===== src/rtl/iter_muldiv.sv =====
// Iterative radix-2 multiply/divide unit owning HI/LO, with a start/busy/done handshake.
// Optional MADD/MSUB accumulate ops are enabled by defining ITER_MULDIV_MACC_EN.
module iter_muldiv #(
   parameter int unsigned WIDTH = 32
) (
   input  logic             clk,
   input  logic             rst_n,
   input  logic             start,
   input  logic [2:0]       mdu_op,
   input  logic [WIDTH-1:0] opr1,
   input  logic [WIDTH-1:0] opr2,
   input  logic             abort,
   output logic             busy,
   output logic             done,
   output logic             div_zero,
   output logic [WIDTH-1:0] hi,
   output logic [WIDTH-1:0] lo
);

   localparam int unsigned CNT_W = $clog2(WIDTH + 1);
   localparam int unsigned ACC_W = 2 * WIDTH + 1;
   localparam int unsigned PRD_W = 2 * WIDTH;

   localparam logic [2:0] OP_MULT  = 3'b000;
   localparam logic [2:0] OP_MULTU = 3'b001;
   localparam logic [2:0] OP_DIV   = 3'b010;
   localparam logic [2:0] OP_DIVU  = 3'b011;
   localparam logic [2:0] OP_MTHI  = 3'b100;
   localparam logic [2:0] OP_MTLO  = 3'b101;
`ifdef ITER_MULDIV_MACC_EN
   localparam logic [2:0] OP_MADD  = 3'b110;
   localparam logic [2:0] OP_MSUB  = 3'b111;
`endif

   typedef enum logic [1:0] {
      S_IDLE,
      S_CALC,
      S_FIXUP,
      S_ACCUM
   } state_e;

   state_e           state_q, state_d;
   logic [CNT_W-1:0] cnt_q, cnt_d;
   logic [ACC_W-1:0] acc_q, acc_d;
   logic [WIDTH-1:0] opnd_q, opnd_d;
   logic [WIDTH-1:0] src1_q, src1_d;
   logic             is_div_q, is_div_d;
   logic             neg_q_q, neg_q_d;
   logic             neg_r_q, neg_r_d;
   logic             dz_q, dz_d;
   logic             macc_q, macc_d;
   logic             msub_q, msub_d;
   logic             busy_q, busy_d;
   logic             done_q, done_d;
   logic             div_zero_q, div_zero_d;
   logic [WIDTH-1:0] hi_q, hi_d;
   logic [WIDTH-1:0] lo_q, lo_d;

   // Operation decode and operand magnitudes (most-negative maps to 2^(WIDTH-1))
   logic             op_mul_c, op_div_c, op_macc_c, op_signed_c, s1_c, s2_c;
   logic [WIDTH-1:0] mag1_c, mag2_c;

   always_comb begin
      op_macc_c   = 1'b0;
`ifdef ITER_MULDIV_MACC_EN
      op_macc_c   = (mdu_op == OP_MADD) || (mdu_op == OP_MSUB);
`endif
      op_mul_c    = (mdu_op == OP_MULT) || (mdu_op == OP_MULTU);
      op_div_c    = (mdu_op == OP_DIV) || (mdu_op == OP_DIVU);
      op_signed_c = (mdu_op == OP_MULT) || (mdu_op == OP_DIV) || op_macc_c;
      s1_c        = op_signed_c & opr1[WIDTH-1];
      s2_c        = op_signed_c & opr2[WIDTH-1];
      mag1_c      = s1_c ? WIDTH'(-opr1) : opr1;
      mag2_c      = s2_c ? WIDTH'(-opr2) : opr2;
   end

   // One radix-2 step of shift-add multiply and restoring divide, plus result fixups
   logic [WIDTH:0]   mul_sum_c, div_rem_c, div_diff_c;
   logic [ACC_W-1:0] mul_next_c, div_sh_c, div_next_c;
   logic [PRD_W-1:0] prod_fix_c, macc_sum_c;
   logic [WIDTH-1:0] quo_fix_c, rem_fix_c;

   always_comb begin
      mul_sum_c  = acc_q[ACC_W-1:WIDTH] + (acc_q[0] ? {1'b0, opnd_q} : {(WIDTH+1){1'b0}});
      mul_next_c = {1'b0, mul_sum_c, acc_q[WIDTH-1:1]};
      div_sh_c   = {acc_q[ACC_W-2:0], 1'b0};
      div_rem_c  = div_sh_c[ACC_W-1:WIDTH];
      div_diff_c = div_rem_c - {1'b0, opnd_q};
      div_next_c = (div_rem_c >= {1'b0, opnd_q}) ?
                   {div_diff_c, div_sh_c[WIDTH-1:1], 1'b1} : div_sh_c;
      prod_fix_c = neg_q_q ? PRD_W'(-acc_q[PRD_W-1:0]) : acc_q[PRD_W-1:0];
      quo_fix_c  = neg_q_q ? WIDTH'(-acc_q[WIDTH-1:0]) : acc_q[WIDTH-1:0];
      rem_fix_c  = neg_r_q ? WIDTH'(-acc_q[PRD_W-1:WIDTH]) : acc_q[PRD_W-1:WIDTH];
      macc_sum_c = msub_q ? ({hi_q, lo_q} - acc_q[PRD_W-1:0])
                          : ({hi_q, lo_q} + acc_q[PRD_W-1:0]);
   end

   // Next-state and datapath control
   always_comb begin
      state_d    = state_q;
      cnt_d      = cnt_q;
      acc_d      = acc_q;
      opnd_d     = opnd_q;
      src1_d     = src1_q;
      is_div_d   = is_div_q;
      neg_q_d    = neg_q_q;
      neg_r_d    = neg_r_q;
      dz_d       = dz_q;
      macc_d     = macc_q;
      msub_d     = msub_q;
      busy_d     = busy_q;
      done_d     = 1'b0;
      div_zero_d = div_zero_q;
      hi_d       = hi_q;
      lo_d       = lo_q;

      case (state_q)
         S_IDLE: begin
            if (start) begin
               if (op_mul_c || op_div_c || op_macc_c) begin
                  state_d  = S_CALC;
                  busy_d   = 1'b1;
                  cnt_d    = CNT_W'(WIDTH);
                  is_div_d = op_div_c;
                  neg_q_d  = s1_c ^ s2_c;
                  neg_r_d  = s1_c;
                  dz_d     = op_div_c && (opr2 == '0);
                  macc_d   = op_macc_c;
                  msub_d   = mdu_op[0];
                  src1_d   = opr1;
                  opnd_d   = op_div_c ? mag2_c : mag1_c;
                  acc_d    = {{(WIDTH+1){1'b0}}, (op_div_c ? mag1_c : mag2_c)};
               end else begin
                  // Moves complete in one cycle; unsupported codes just acknowledge
                  done_d     = 1'b1;
                  div_zero_d = 1'b0;
                  if (mdu_op == OP_MTHI) hi_d = opr1;
                  if (mdu_op == OP_MTLO) lo_d = opr1;
               end
            end
         end

         S_CALC: begin
            if (abort) begin
               state_d = S_IDLE;
               busy_d  = 1'b0;
               cnt_d   = '0;
            end else begin
               acc_d = is_div_q ? div_next_c : mul_next_c;
               cnt_d = cnt_q - CNT_W'(1);
               if (cnt_q == CNT_W'(1)) state_d = S_FIXUP;
            end
         end

         S_FIXUP: begin
            if (abort) begin
               state_d = S_IDLE;
               busy_d  = 1'b0;
            end else if (macc_q) begin
               acc_d   = {1'b0, prod_fix_c};
               state_d = S_ACCUM;
            end else begin
               state_d    = S_IDLE;
               busy_d     = 1'b0;
               done_d     = 1'b1;
               div_zero_d = dz_q;
               if (!is_div_q) begin
                  {hi_d, lo_d} = prod_fix_c;
               end else if (dz_q) begin
                  hi_d = src1_q;
                  lo_d = '1;
               end else begin
                  hi_d = rem_fix_c;
                  lo_d = quo_fix_c;
               end
            end
         end

         S_ACCUM: begin
            state_d = S_IDLE;
            busy_d  = 1'b0;
            if (!abort) begin
               {hi_d, lo_d} = macc_sum_c;
               done_d       = 1'b1;
               div_zero_d   = 1'b0;
            end
         end

         default: begin
            state_d = S_IDLE;
            busy_d  = 1'b0;
         end
      endcase
   end

   always_ff @(posedge clk or negedge rst_n) begin
      if (!rst_n) begin
         state_q    <= S_IDLE;
         cnt_q      <= '0;
         acc_q      <= '0;
         opnd_q     <= '0;
         src1_q     <= '0;
         is_div_q   <= 1'b0;
         neg_q_q    <= 1'b0;
         neg_r_q    <= 1'b0;
         dz_q       <= 1'b0;
         macc_q     <= 1'b0;
         msub_q     <= 1'b0;
         busy_q     <= 1'b0;
         done_q     <= 1'b0;
         div_zero_q <= 1'b0;
         hi_q       <= '0;
         lo_q       <= '0;
      end else begin
         state_q    <= state_d;
         cnt_q      <= cnt_d;
         acc_q      <= acc_d;
         opnd_q     <= opnd_d;
         src1_q     <= src1_d;
         is_div_q   <= is_div_d;
         neg_q_q    <= neg_q_d;
         neg_r_q    <= neg_r_d;
         dz_q       <= dz_d;
         macc_q     <= macc_d;
         msub_q     <= msub_d;
         busy_q     <= busy_d;
         done_q     <= done_d;
         div_zero_q <= div_zero_d;
         hi_q       <= hi_d;
         lo_q       <= lo_d;
      end
   end

   assign busy     = busy_q;
   assign done     = done_q;
   assign div_zero = div_zero_q;
   assign hi       = hi_q;
   assign lo       = lo_q;

endmodule


===== config.mk =====
export PLATFORM = asap7
export DESIGN_NAME = iter_muldiv
export DESIGN_NICKNAME = d
export VERILOG_FILES = /design/src/rtl/iter_muldiv.sv
export SDC_FILE = /design/constraint.sdc
export NUM_CORES = 1
export LEC_CHECK = 0
export ABC_AREA = 1
export ABC_CLOCK_PERIOD_IN_PS = 720
export BUFFER_PORTS_ARGS = -buffer_cell BUFx3_ASAP7_75t_R
export CAP_MARGIN = 30
export CORE_ASPECT_RATIO = 0.5
export CORE_MARGIN = 2.5
export CORE_UTILIZATION = 25
export CORNER = BC
export CTS_CLUSTER_DIAMETER = 5
export CTS_CLUSTER_SIZE = 30
export DETAILED_ROUTE_END_ITERATION = 6
export SLEW_MARGIN = 0
export SYNTH_ARGS = -nofsm -noshare
export SYNTH_HDL_FRONTEND = slang
export SYNTH_SLANG_ARGS = --single-unit

===== constraint.sdc =====
# times in ps, capacitances in fF
create_clock -name clk -period 720 [get_ports clk]
set_input_delay 0 -clock clk [delete_from_list [all_inputs] [get_ports clk]]
set_output_delay 0 -clock clk [all_outputs]
set_load 0.5 [all_outputs]

==> results.cfg, run 1 <==
[finish]
area_delta_synth_final_pct = 15.9
postLayoutCellArea_um2 = 544
fillers = 8499
diodes = 0
drive_gt1_frac = 0.288
fin_nets = 4901
finish.utilization = 0.294

[clocking]
postCtsSetupBuffers = 0
clockBufferDepth = 3
cts_tree = done
clkTransAtPathRegs_ps = 9
holdBufCountCts = 353
clock-sinks = 209
cts_buffers = 53
clk-insertion-delay-late_ps = 76
cts-root-buf = BUFx16f
ctsResizeCount = 0
ctsHtreeMaxLevel = 2

[drt]
routed_wl_um = 16600
drcViolationCount = 0
vias = 41900
post_drt_wl_per_cell_um = 3.18
wl_m2_um = 5680
viasPerCell = 8.04
wl_m3_um = 8200
drtIter0Drc = 783
firstDrtPassIters = 4
highest_layer = M7
m4WireLength_um = 1890
final_antenna_net_count = 0

[pwr]
pwr-share-comb = 0.725
p_clk_frac = 0.156
p_leak_nw = 328
sw_frac_of_total = 0.518
finalPower_mw = 9.34
switchingPower_mw = 4.84
powerDensity_nw_per_um2 = 17200
irDropWorstVdd_mv = 5.22
power_frac_seq = 0.119
p_int_mw = 4.50

[sta]
final_max_slew_viol_count = 33
setup_violations = 0
skew_ps = 11.9
fin_tns_setup_ps = 0
post-route-min-period_ps = 555
rsz0062_at_grt = false
hold_ws_ps = 6.24
hold_violations = 0
finalCritPeriodShare = 0.770
tightestPinTransition_ps = 399
maxSlewHeadroom = -0.247
fmax_mhz = 1800

[setup_path]
cp_slowest_cell = DFFASRHQNx1
path_max_fanout = 69
r2r-end = hi[25]
reg2reg_from = msub_q
crit_arrival_ps = 608
end_kind = flip-flop
cp.required_ps = 774
startpoint_type = flip-flop
rr_worst_depth = 17
crit_type = reg -> reg
crit_top_cell = NAND2x1
r2r_setup_slack_ps = 165
crit_chain = BUFx6f, BUFx3, NOR2x1, INVx1, AOI21x1, NOR2x1, NAND2x1, NOR2x2, INVx2, NOR2x1, NAND2x1, INVx1, NAND2x1, NAND2x1, NOR3x1, OAI21x1, AOI21x1
critPathMaxStageDelay_ps = 89

[yosys]
synth_common_cells = INVx1, NOR2x1, NAND2x1, AO21x1, OAI21x1
synth_flop_cell = DFFASRHQNx1
ys_seq_elements = 209
async_reset_ff_frac = 1.00
yosys.cell_types.count = 46
yosysSeqAreaShare = 0.169
synth.most_common_cell = INVx1
avgSynthCellArea_um2 = 0.110
synth_top_area_share = 0.169
synth_top_area_cell = DFFASRHQNx1
synth_warnings = 1
synthCells = 4247
syn_area_um2 = 469
synth_area_leaders = DFFASRHQNx1, NOR2x1, NAND2x1

[die]
fp.dieH_um = 35.6
core_area_um2 = 1850
start_util = 0.254
rows = 112
die_w_um = 66.3
pin_count = 138
dieArea_um2 = 2360

[status]
status = finished with violations
violations = max-slew violations

[global_route]
grt_start_max_net_pins = 95
grt_pass1_vias = 35900
grtUsageTotal = 0.0807
grt_pass1_wl_um = 23100
grt_overflow = 0

[place]
place_area_um2 = 488
portBuffers = 137
dp_hpwl_um = 13000
place.gp.congestion = 0.643

[job]
cap_violations = 0

[hold_path]
hp-class = in -> async
## placed cells by master (no fill, tap or decap), drive strengths merged, types with 47 or more instances in the layout
| cell type | Yosys | layout |
|---|---|---|
| AOI21 | 307 | 307 |
| DFFASRHQN | 209 | 209 |
| AOI22 | 47 | 47 |
| NAND3 | 60 | 60 |
| NAND2 | 525 | 525 |
| NOR2 | 614 | 614 |
| BUF | 204 | 592 |
| XOR2 | 190 | 190 |
| TIEHI | 1 | 209 |
| INV | 593 | 619 |
| AND3 | 103 | 103 |
| AO221 | 57 | 57 |
| AO21 | 415 | 415 |
| OAI21 | 326 | 326 |
| XNOR2 | 57 | 57 |
| OA21 | 151 | 151 |
| AND2 | 185 | 185 |
## per-stage QoR
stage / cells / setup WS (ps)
after floorplan: 4455 / 326
after global placement: 4748 / 215
final: 5210 / 165
after CTS: 5205 / 207
after global routing: 5210 / 175
after detailed placement: 4752 / 212
## metal layers
metal  GRT usage  up-vias
M1             -    14900
M2         0.176    23400
M3         0.171     3130
M4        0.0202      457
M5        0.0228        7
M6     0.0000766        3
M7      0.000493        -
## kinds of logic (layout without fill, tap and decap cells)
group,Yosys count,after routing,synth area share
xor gates and xnor gates,247,247,0.0845
AOI/OAI and AO/OA,1436,1436,0.338
buffers and inverters,797,1214,0.0894
adders and majority gates,11,11,0.00354
other,1,209,0.0000932
and+or+nand+nor,1546,1546,0.315
DFF,209,209,0.169
## area by class of cell
type / instances / area (um^2) / area share
multi-input cells: 3240 / 348 / 0.640
clock inverters: 29 / 3.65 / 0.00670
clock buffers: 71 / 25.6 / 0.0471
tie cells: 209 / 9.14 / 0.0168
flip-flops and latches: 209 / 79.2 / 0.146
well taps: 338 / 9.86 / 0.0181
repair buffers: 521 / 42.0 / 0.0772
inverters: 593 / 26.3 / 0.0483
## worst max path at each step
stage | from | end | slack [ps] | cells after the start
6_report | msub_q | hi[25] | 165 | 17
3_5_place_dp | msub_q | hi[22] | 212 | 15
5_1_grt | msub_q | hi[22] | 175 | 15
2_1_floorplan | acc_q[1] | hi[31] | 326 | 21
4_1_cts | msub_q | hi[22] | 207 | 15
3_3_place_gp | acc_q[34] | acc_q[41] | 215 | 17
## worst max-delay path: cells and delay by family, from the launching register on
family,cells,cell delay [ps]
buf+inv,5,143
simple gates,9,140
flops,1,89
compound gates,3,36
## state kept, by name (all words and copies together), names as in the netlist, 2 cells and up
| register | cells |
|---|---|
| acc_q | 65 |
| state_q | 2 |
| src1_q | 32 |
| opnd_q | 32 |
| cnt_q | 6 |
| hi | 32 |
| lo | 32 |
## power by group through the flow
stage | logic [mW] | registers (mW) | clock network (mW)
CTS | 6.68 | 1.10 | 1.46
global route | 6.99 | 1.12 | 1.49
global placement | 6.51 | 1.11 | 0
detailed placement | 6.54 | 1.11 | 0
finish | 6.77 | 1.11 | 1.46
floorplan | 5.86 | 0.905 | 0
(Power assumes the default switching activity.)
==> inputs of run 2 (changes only) <==
ABC_AREA = 0   (was 1)
ABC_CLOCK_PERIOD_IN_PS = 550   (was 720)
clock period = 550 ps   (was 720 ps; I/O delays follow)
==> results.cfg, run 2 <==
[status]
status = finished clean

[clocking]
ctsHtreeMaxLevel = 2
clockBufferDepth = 3
clk-insertion-delay-late_ps = 76
clkTransAtPathRegs_ps = 9
cts_buffers = 56
clock-sinks = 209
cts-root-buf = BUFx16f
cts_tree = done
postCtsSetupBuffers = 0

[finish]
final_cell_mix = XNOR2x2, AO21x1, BUFx2
area_delta_synth_final_pct = 15.3
largest-register = acc_q
fin_nets = 4191
final_common_cell = XNOR2x2
final_cells = 4493
drive_gt1_frac = 0.460
largest_reg_flops = 65
fillers = 7555
diodes = 0
finish.utilization = 0.292

[place]
dp_hpwl_um = 12000
place.gp.congestion = 0.629
dp.cells = 4125
portBuffers = 137

[hold_path]
hp-class = in -> reg

[global_route]
grt_overflow = 0
grtUsageTotal = 0.0834
grt_pass1_vias = 34000
grt_start_max_net_pins = 113
grt_pass1_wl_um = 22600

[yosys]
synth_area_leaders = DFFASRHQNx1, XNOR2x2, AO21x1
synth_common_cells = XNOR2x2, AO21x1, BUFx2, NAND2x1, INVx1
synth.most_common_cell = XNOR2x2
ys_seq_elements = 209
yosys.cell_types.count = 43
synthSimpleGateAreaFrac = 0.249
synthAdderAreaFrac = 0.0322
async_reset_ff_frac = 1.00
synth_compound_area_frac = 0.297
syn_area_um2 = 442
synth_warnings = 1
synth_comb_area_leader = compound AO/OA/AOI/OAI gates
synth_flop_cell = DFFASRHQNx1
synth_xor_area_frac = 0.169
yosysSeqAreaShare = 0.179
avgSynthCellArea_um2 = 0.120
synth_top_area_share = 0.179
synth_top_area_cell = DFFASRHQNx1
synthCells = 3672

[sta]
fmax_mhz = 1910
tightestPinTransition_ps = 272
fin_tns_setup_ps = 0
hold_ws_ps = 6.13
setup_violations = 0
maxSlewHeadroom = 0.149
final_max_slew_viol_count = 0
post-route-min-period_ps = 524
finalCritPeriodShare = 0.952
rsz0062_at_grt = false
hold_violations = 0
skew_ps = 12.1

[pwr]
p_leak_nw = 341
irDropWorstVdd_mv = 7.24
powerDensity_nw_per_um2 = 23800

[job]
cap_violations = 0

[drt]
viasPerCell = 9.15
routed_wl_um = 16500
vias = 41100
firstDrtPassIters = 5
final_antenna_net_count = 0
post_drt_wl_per_cell_um = 3.67
drcViolationCount = 0
drtIter0Drc = 1079

[die]
fp.dieH_um = 34.7
pin_count = 138
start_util = 0.253
core_area_um2 = 1750
dieArea_um2 = 2240
rows = 109
die_w_um = 64.5

[setup_path]
path_max_fanout = 18
crit_type = reg -> reg
crit_arrival_ps = 576
cp.required_ps = 602
end_kind = flip-flop
startpoint_type = flip-flop
[run 2: changes by cell type in the layout (fill, tap and decap cells not counted), moves of 109 or more]
cell / delta
NOR2x1: -440
XNOR2x2: +346
INVx1: -344
AOI21x1: -251
OAI21x1: -227
NAND2x1: -218
OR3x1: +165
XOR2x2: -126
OA211x2: +109
OR2x2: +109
[run 2: worst max-delay path, stage by stage (launching register included)]
cell,delay [ps]
DFFASRHQNx1,55
AND4x1,64
AND5x2,63
AND4x1,45
NOR2x1,14
XNOR2x2,26
OR4x1,31
OR2x2,23
OR4x1,26
OA211x2,29
OR4x1,27
OA211x2,28
XNOR2x2,21
AO21x1,14
OA21x2,16
[run 2: area by class of cell]
cell class	count	area [um^2]	share of cell area
clock buffer	85	28.9	0.0567
clock inverter	20	2.96	0.00580
inverter	230	10.1	0.0198
multi-input combinational	2923	331	0.648
sequential	209	79.2	0.155
tap	329	9.59	0.0188
tie	209	9.14	0.0179
timing repair buffer	488	39.9	0.0781
[run 2: cell families (layout without fill, tap and decap cells)]
family	Yosys count	in the layout
simple gates	1197	1197
other cells	1	209
xor+xnor	465	465
compound gates	1154	1154
buf+inv	539	823
fa+ha+maj	107	107
flops	209	209
[run 2: worst paths after layout]
path	startpoint	to	slack (ps)	cells after the start
setup / recovery	acc_q[3]	hi[31]	26	14
hold / removal	abort	div_zero	6	8
setup reg to reg	acc_q[3]	hi[31]	26	14
hold reg to reg	acc_q[64]	acc_q[64]	41	1
max in group asynchronous	rst_n	lo[5]	451	7
min in group asynchronous	rst_n	opnd_q[26]	15	6
[run 2: per-layer routing]
metal,share of wire,wire [um],vias to the layer above,GRT usage
M1,-,-,13800,-
M2,0.32,5300,23000,0.179
M3,0.47,7690,3729,0.166
M4,0.15,2440,589,0.0299
M5,0.061,1010,22,0.0316
M6,0.0025,42,0,0.000512
M7,0,0,-,0
[run 2: where the power goes]
group	switching [mW]	total, mW	internal, mW
Combinational	4.04	8.61	4.57
Clock	0.471	2.07	1.60
Sequential	0.582	1.48	0.903
[run 2: timing repair]
action / in CTS / in global routing
setup endpoints to repair: 0 / 0
hold buffers: 262 / 0
hold endpoints to repair: 242 / 0
[run 2: per-stage QoR]
step           setup slack (ps)  power (mW)  area [um^2]
5_1_grt                    20.1        12.4          510
4_1_cts                    36.2        12.0          510
6_report                   26.1        12.2          510
3_5_place_dp               51.0        9.84          459
2_1_floorplan              2.63        8.74          452
3_3_place_gp               49.5        9.80          459
==> inputs of run 3 (changes only) <==
CORE_UTILIZATION = 64   (was 25)
CTS_BUF_LIST = BUFx2_ASAP7_75t_R   (was default)
PLACE_DENSITY_LB_ADDON = 0.2   (was default)
==> results.cfg, run 3 (synthesized netlist as in run 2, its figures left out) <==
[global_route]
grt_pass1_wl_um = 22500
grt_pass1_vias = 35200
grt_overflow = 0
grt_start_max_net_pins = 78
grtUsageTotal = 0.183

[setup_path]
end_kind = flip-flop
path_max_fanout = 72
critPathMaxStageDelay_ps = 55
crit_chain = BUFx6f, INVx1, BUFx3, AND2x2, FAx1, INVx1, OA211x2, AOI211x1, OA31x2, NAND3x1, OA211x2, OA21x2, OA211x2, OA211x2, OA21x2, XOR2x2, OAI21x1, AOI22x1
cp_slowest_cell = DFFASRHQNx1
crit_arrival_ps = 601
startpoint_type = flip-flop
crit_top_cell = OA211x2
crit_type = reg -> reg
cp.required_ps = 628

[pwr]
finalPower_mw = 10.6
irDropWorstVdd_mv = 8.53
powerDensity_nw_per_um2 = 21700
p_leak_nw = 319

[die]
dieArea_um2 = 995
start_util = 0.650
die_w_um = 42.2
fp.dieH_um = 23.6
core_area_um2 = 681
rows = 68
pin_count = 138

[finish]
final_cell_mix = BUFx2, XNOR2x2, AO21x1
regArea_um2 = 79.2
final_common_cell = BUFx2
finish.utilization = 0.719
largest-register = acc_q
fin_nets = 4304
area_delta_synth_final_pct = 10.7
multi_input_area_um2 = 331
fillers = 3485
drive_gt1_frac = 0.471
largest_reg_flops = 65
diodes = 0
final_cells = 4426

[sta]
maxSlewHeadroom = 0.0672
finalCritPeriodShare = 0.950
rsz0062_at_grt = false
skew_ps = 11.5
final_max_slew_viol_count = 0
setup_ws_ps = 27.4
fin_tns_setup_ps = 0
post-route-min-period_ps = 523
setup_violations = 0
tightestPinTransition_ps = 298
fmax_mhz = 1910
hold_violations = 0

[clocking]
clock-sinks = 209
ctsHtreeMaxLevel = 1
clk-insertion-delay-late_ps = 97
cts-root-buf = BUFx2
cts_tree = done
clkTransAtPathRegs_ps = 36
postCtsSetupBuffers = 0
clockBufferDepth = 3
cts_buffers = 31

[drt]
post_drt_wl_per_cell_um = 3.64
routed_wl_um = 16100
drcViolationCount = 0
vias = 42900
final_antenna_net_count = 0
firstDrtPassIters = 5
drtIter0Drc = 1596
viasPerCell = 9.70

[hold_path]
hp-class = in -> reg

[status]
status = finished clean

[place]
place.gp.congestion = 0.683
portBuffers = 137
pre_cts_ws_ps = 55.1
dp_hpwl_um = 11300
dp.cells = 3966

[job]
cap_violations = 0
## run 3: final cells by class
cell class	instances	share of cell area
Clock inverter	26	0.00815
Tie cell	209	0.0187
Timing Repair Buffer	626	0.101
Multi-Input combinational cell	2923	0.675
Clock buffer	32	0.00476
Tap cell	171	0.0102
Sequential cell	209	0.162
Inverter	230	0.0206
## run 3: routing by layer
metal | wire, um | up-vias | GRT usage
M4 | 4100 | 982 | 0.132
M1 | - | 14000 | -
M6 | 109 | 0 | 0.00162
M2 | 4300 | 22200 | 0.389
M5 | 766 | 136 | 0.0415
M7 | 0 | - | 0
M3 | 6830 | 5661 | 0.334
## run 3: final timing paths
kind / from / end / slack (ps) / depth (start not counted)
worst max-delay path: acc_q[0] / hi[20] / 27 / 18
worst min-delay path: opr2[23] / opnd_q[23] / 4 / 8
worst max register to register: acc_q[0] / hi[20] / 27 / 18
worst min register to register: cnt_q[4] / cnt_q[4] / 44 / 1
max in group asynchronous: rst_n / hi[11] / 445 / 8
min in group asynchronous: rst_n / cnt_q[2] / 7 / 8
## run 3: what timing repair did
item	CTS	global route
hold buffers	394	8
hold endpoints to repair	309	11
resized for setup	0	0
## run 3: report_power, final
| part | internal, mW | switching, mW |
|---|---|---|
| Clock | 0.119 | 0.309 |
| Sequential | 0.894 | 0.565 |
| Combinational | 4.59 | 4.15 |
| Total | 5.60 | 5.02 |
## run 3: worst max-delay path, delay by kind of cell (launching register included)
kind	cells	cell delay [ps]
buffers and inverters	4	87
xor gates and xnor gates	1	26
DFF	1	55
and+or+nand+nor	2	48
AOI/OAI and AO/OA	10	227
adders and majority gates	1	38
## run 3: per-stage QoR
stage	hold slack (ps)	area [um^2]
2_1_floorplan	-16.9	452
3_3_place_gp	18.7	454
3_5_place_dp	19.2	454
4_1_cts	0.0756	489
5_1_grt	0.452	490
6_report	4.40	490
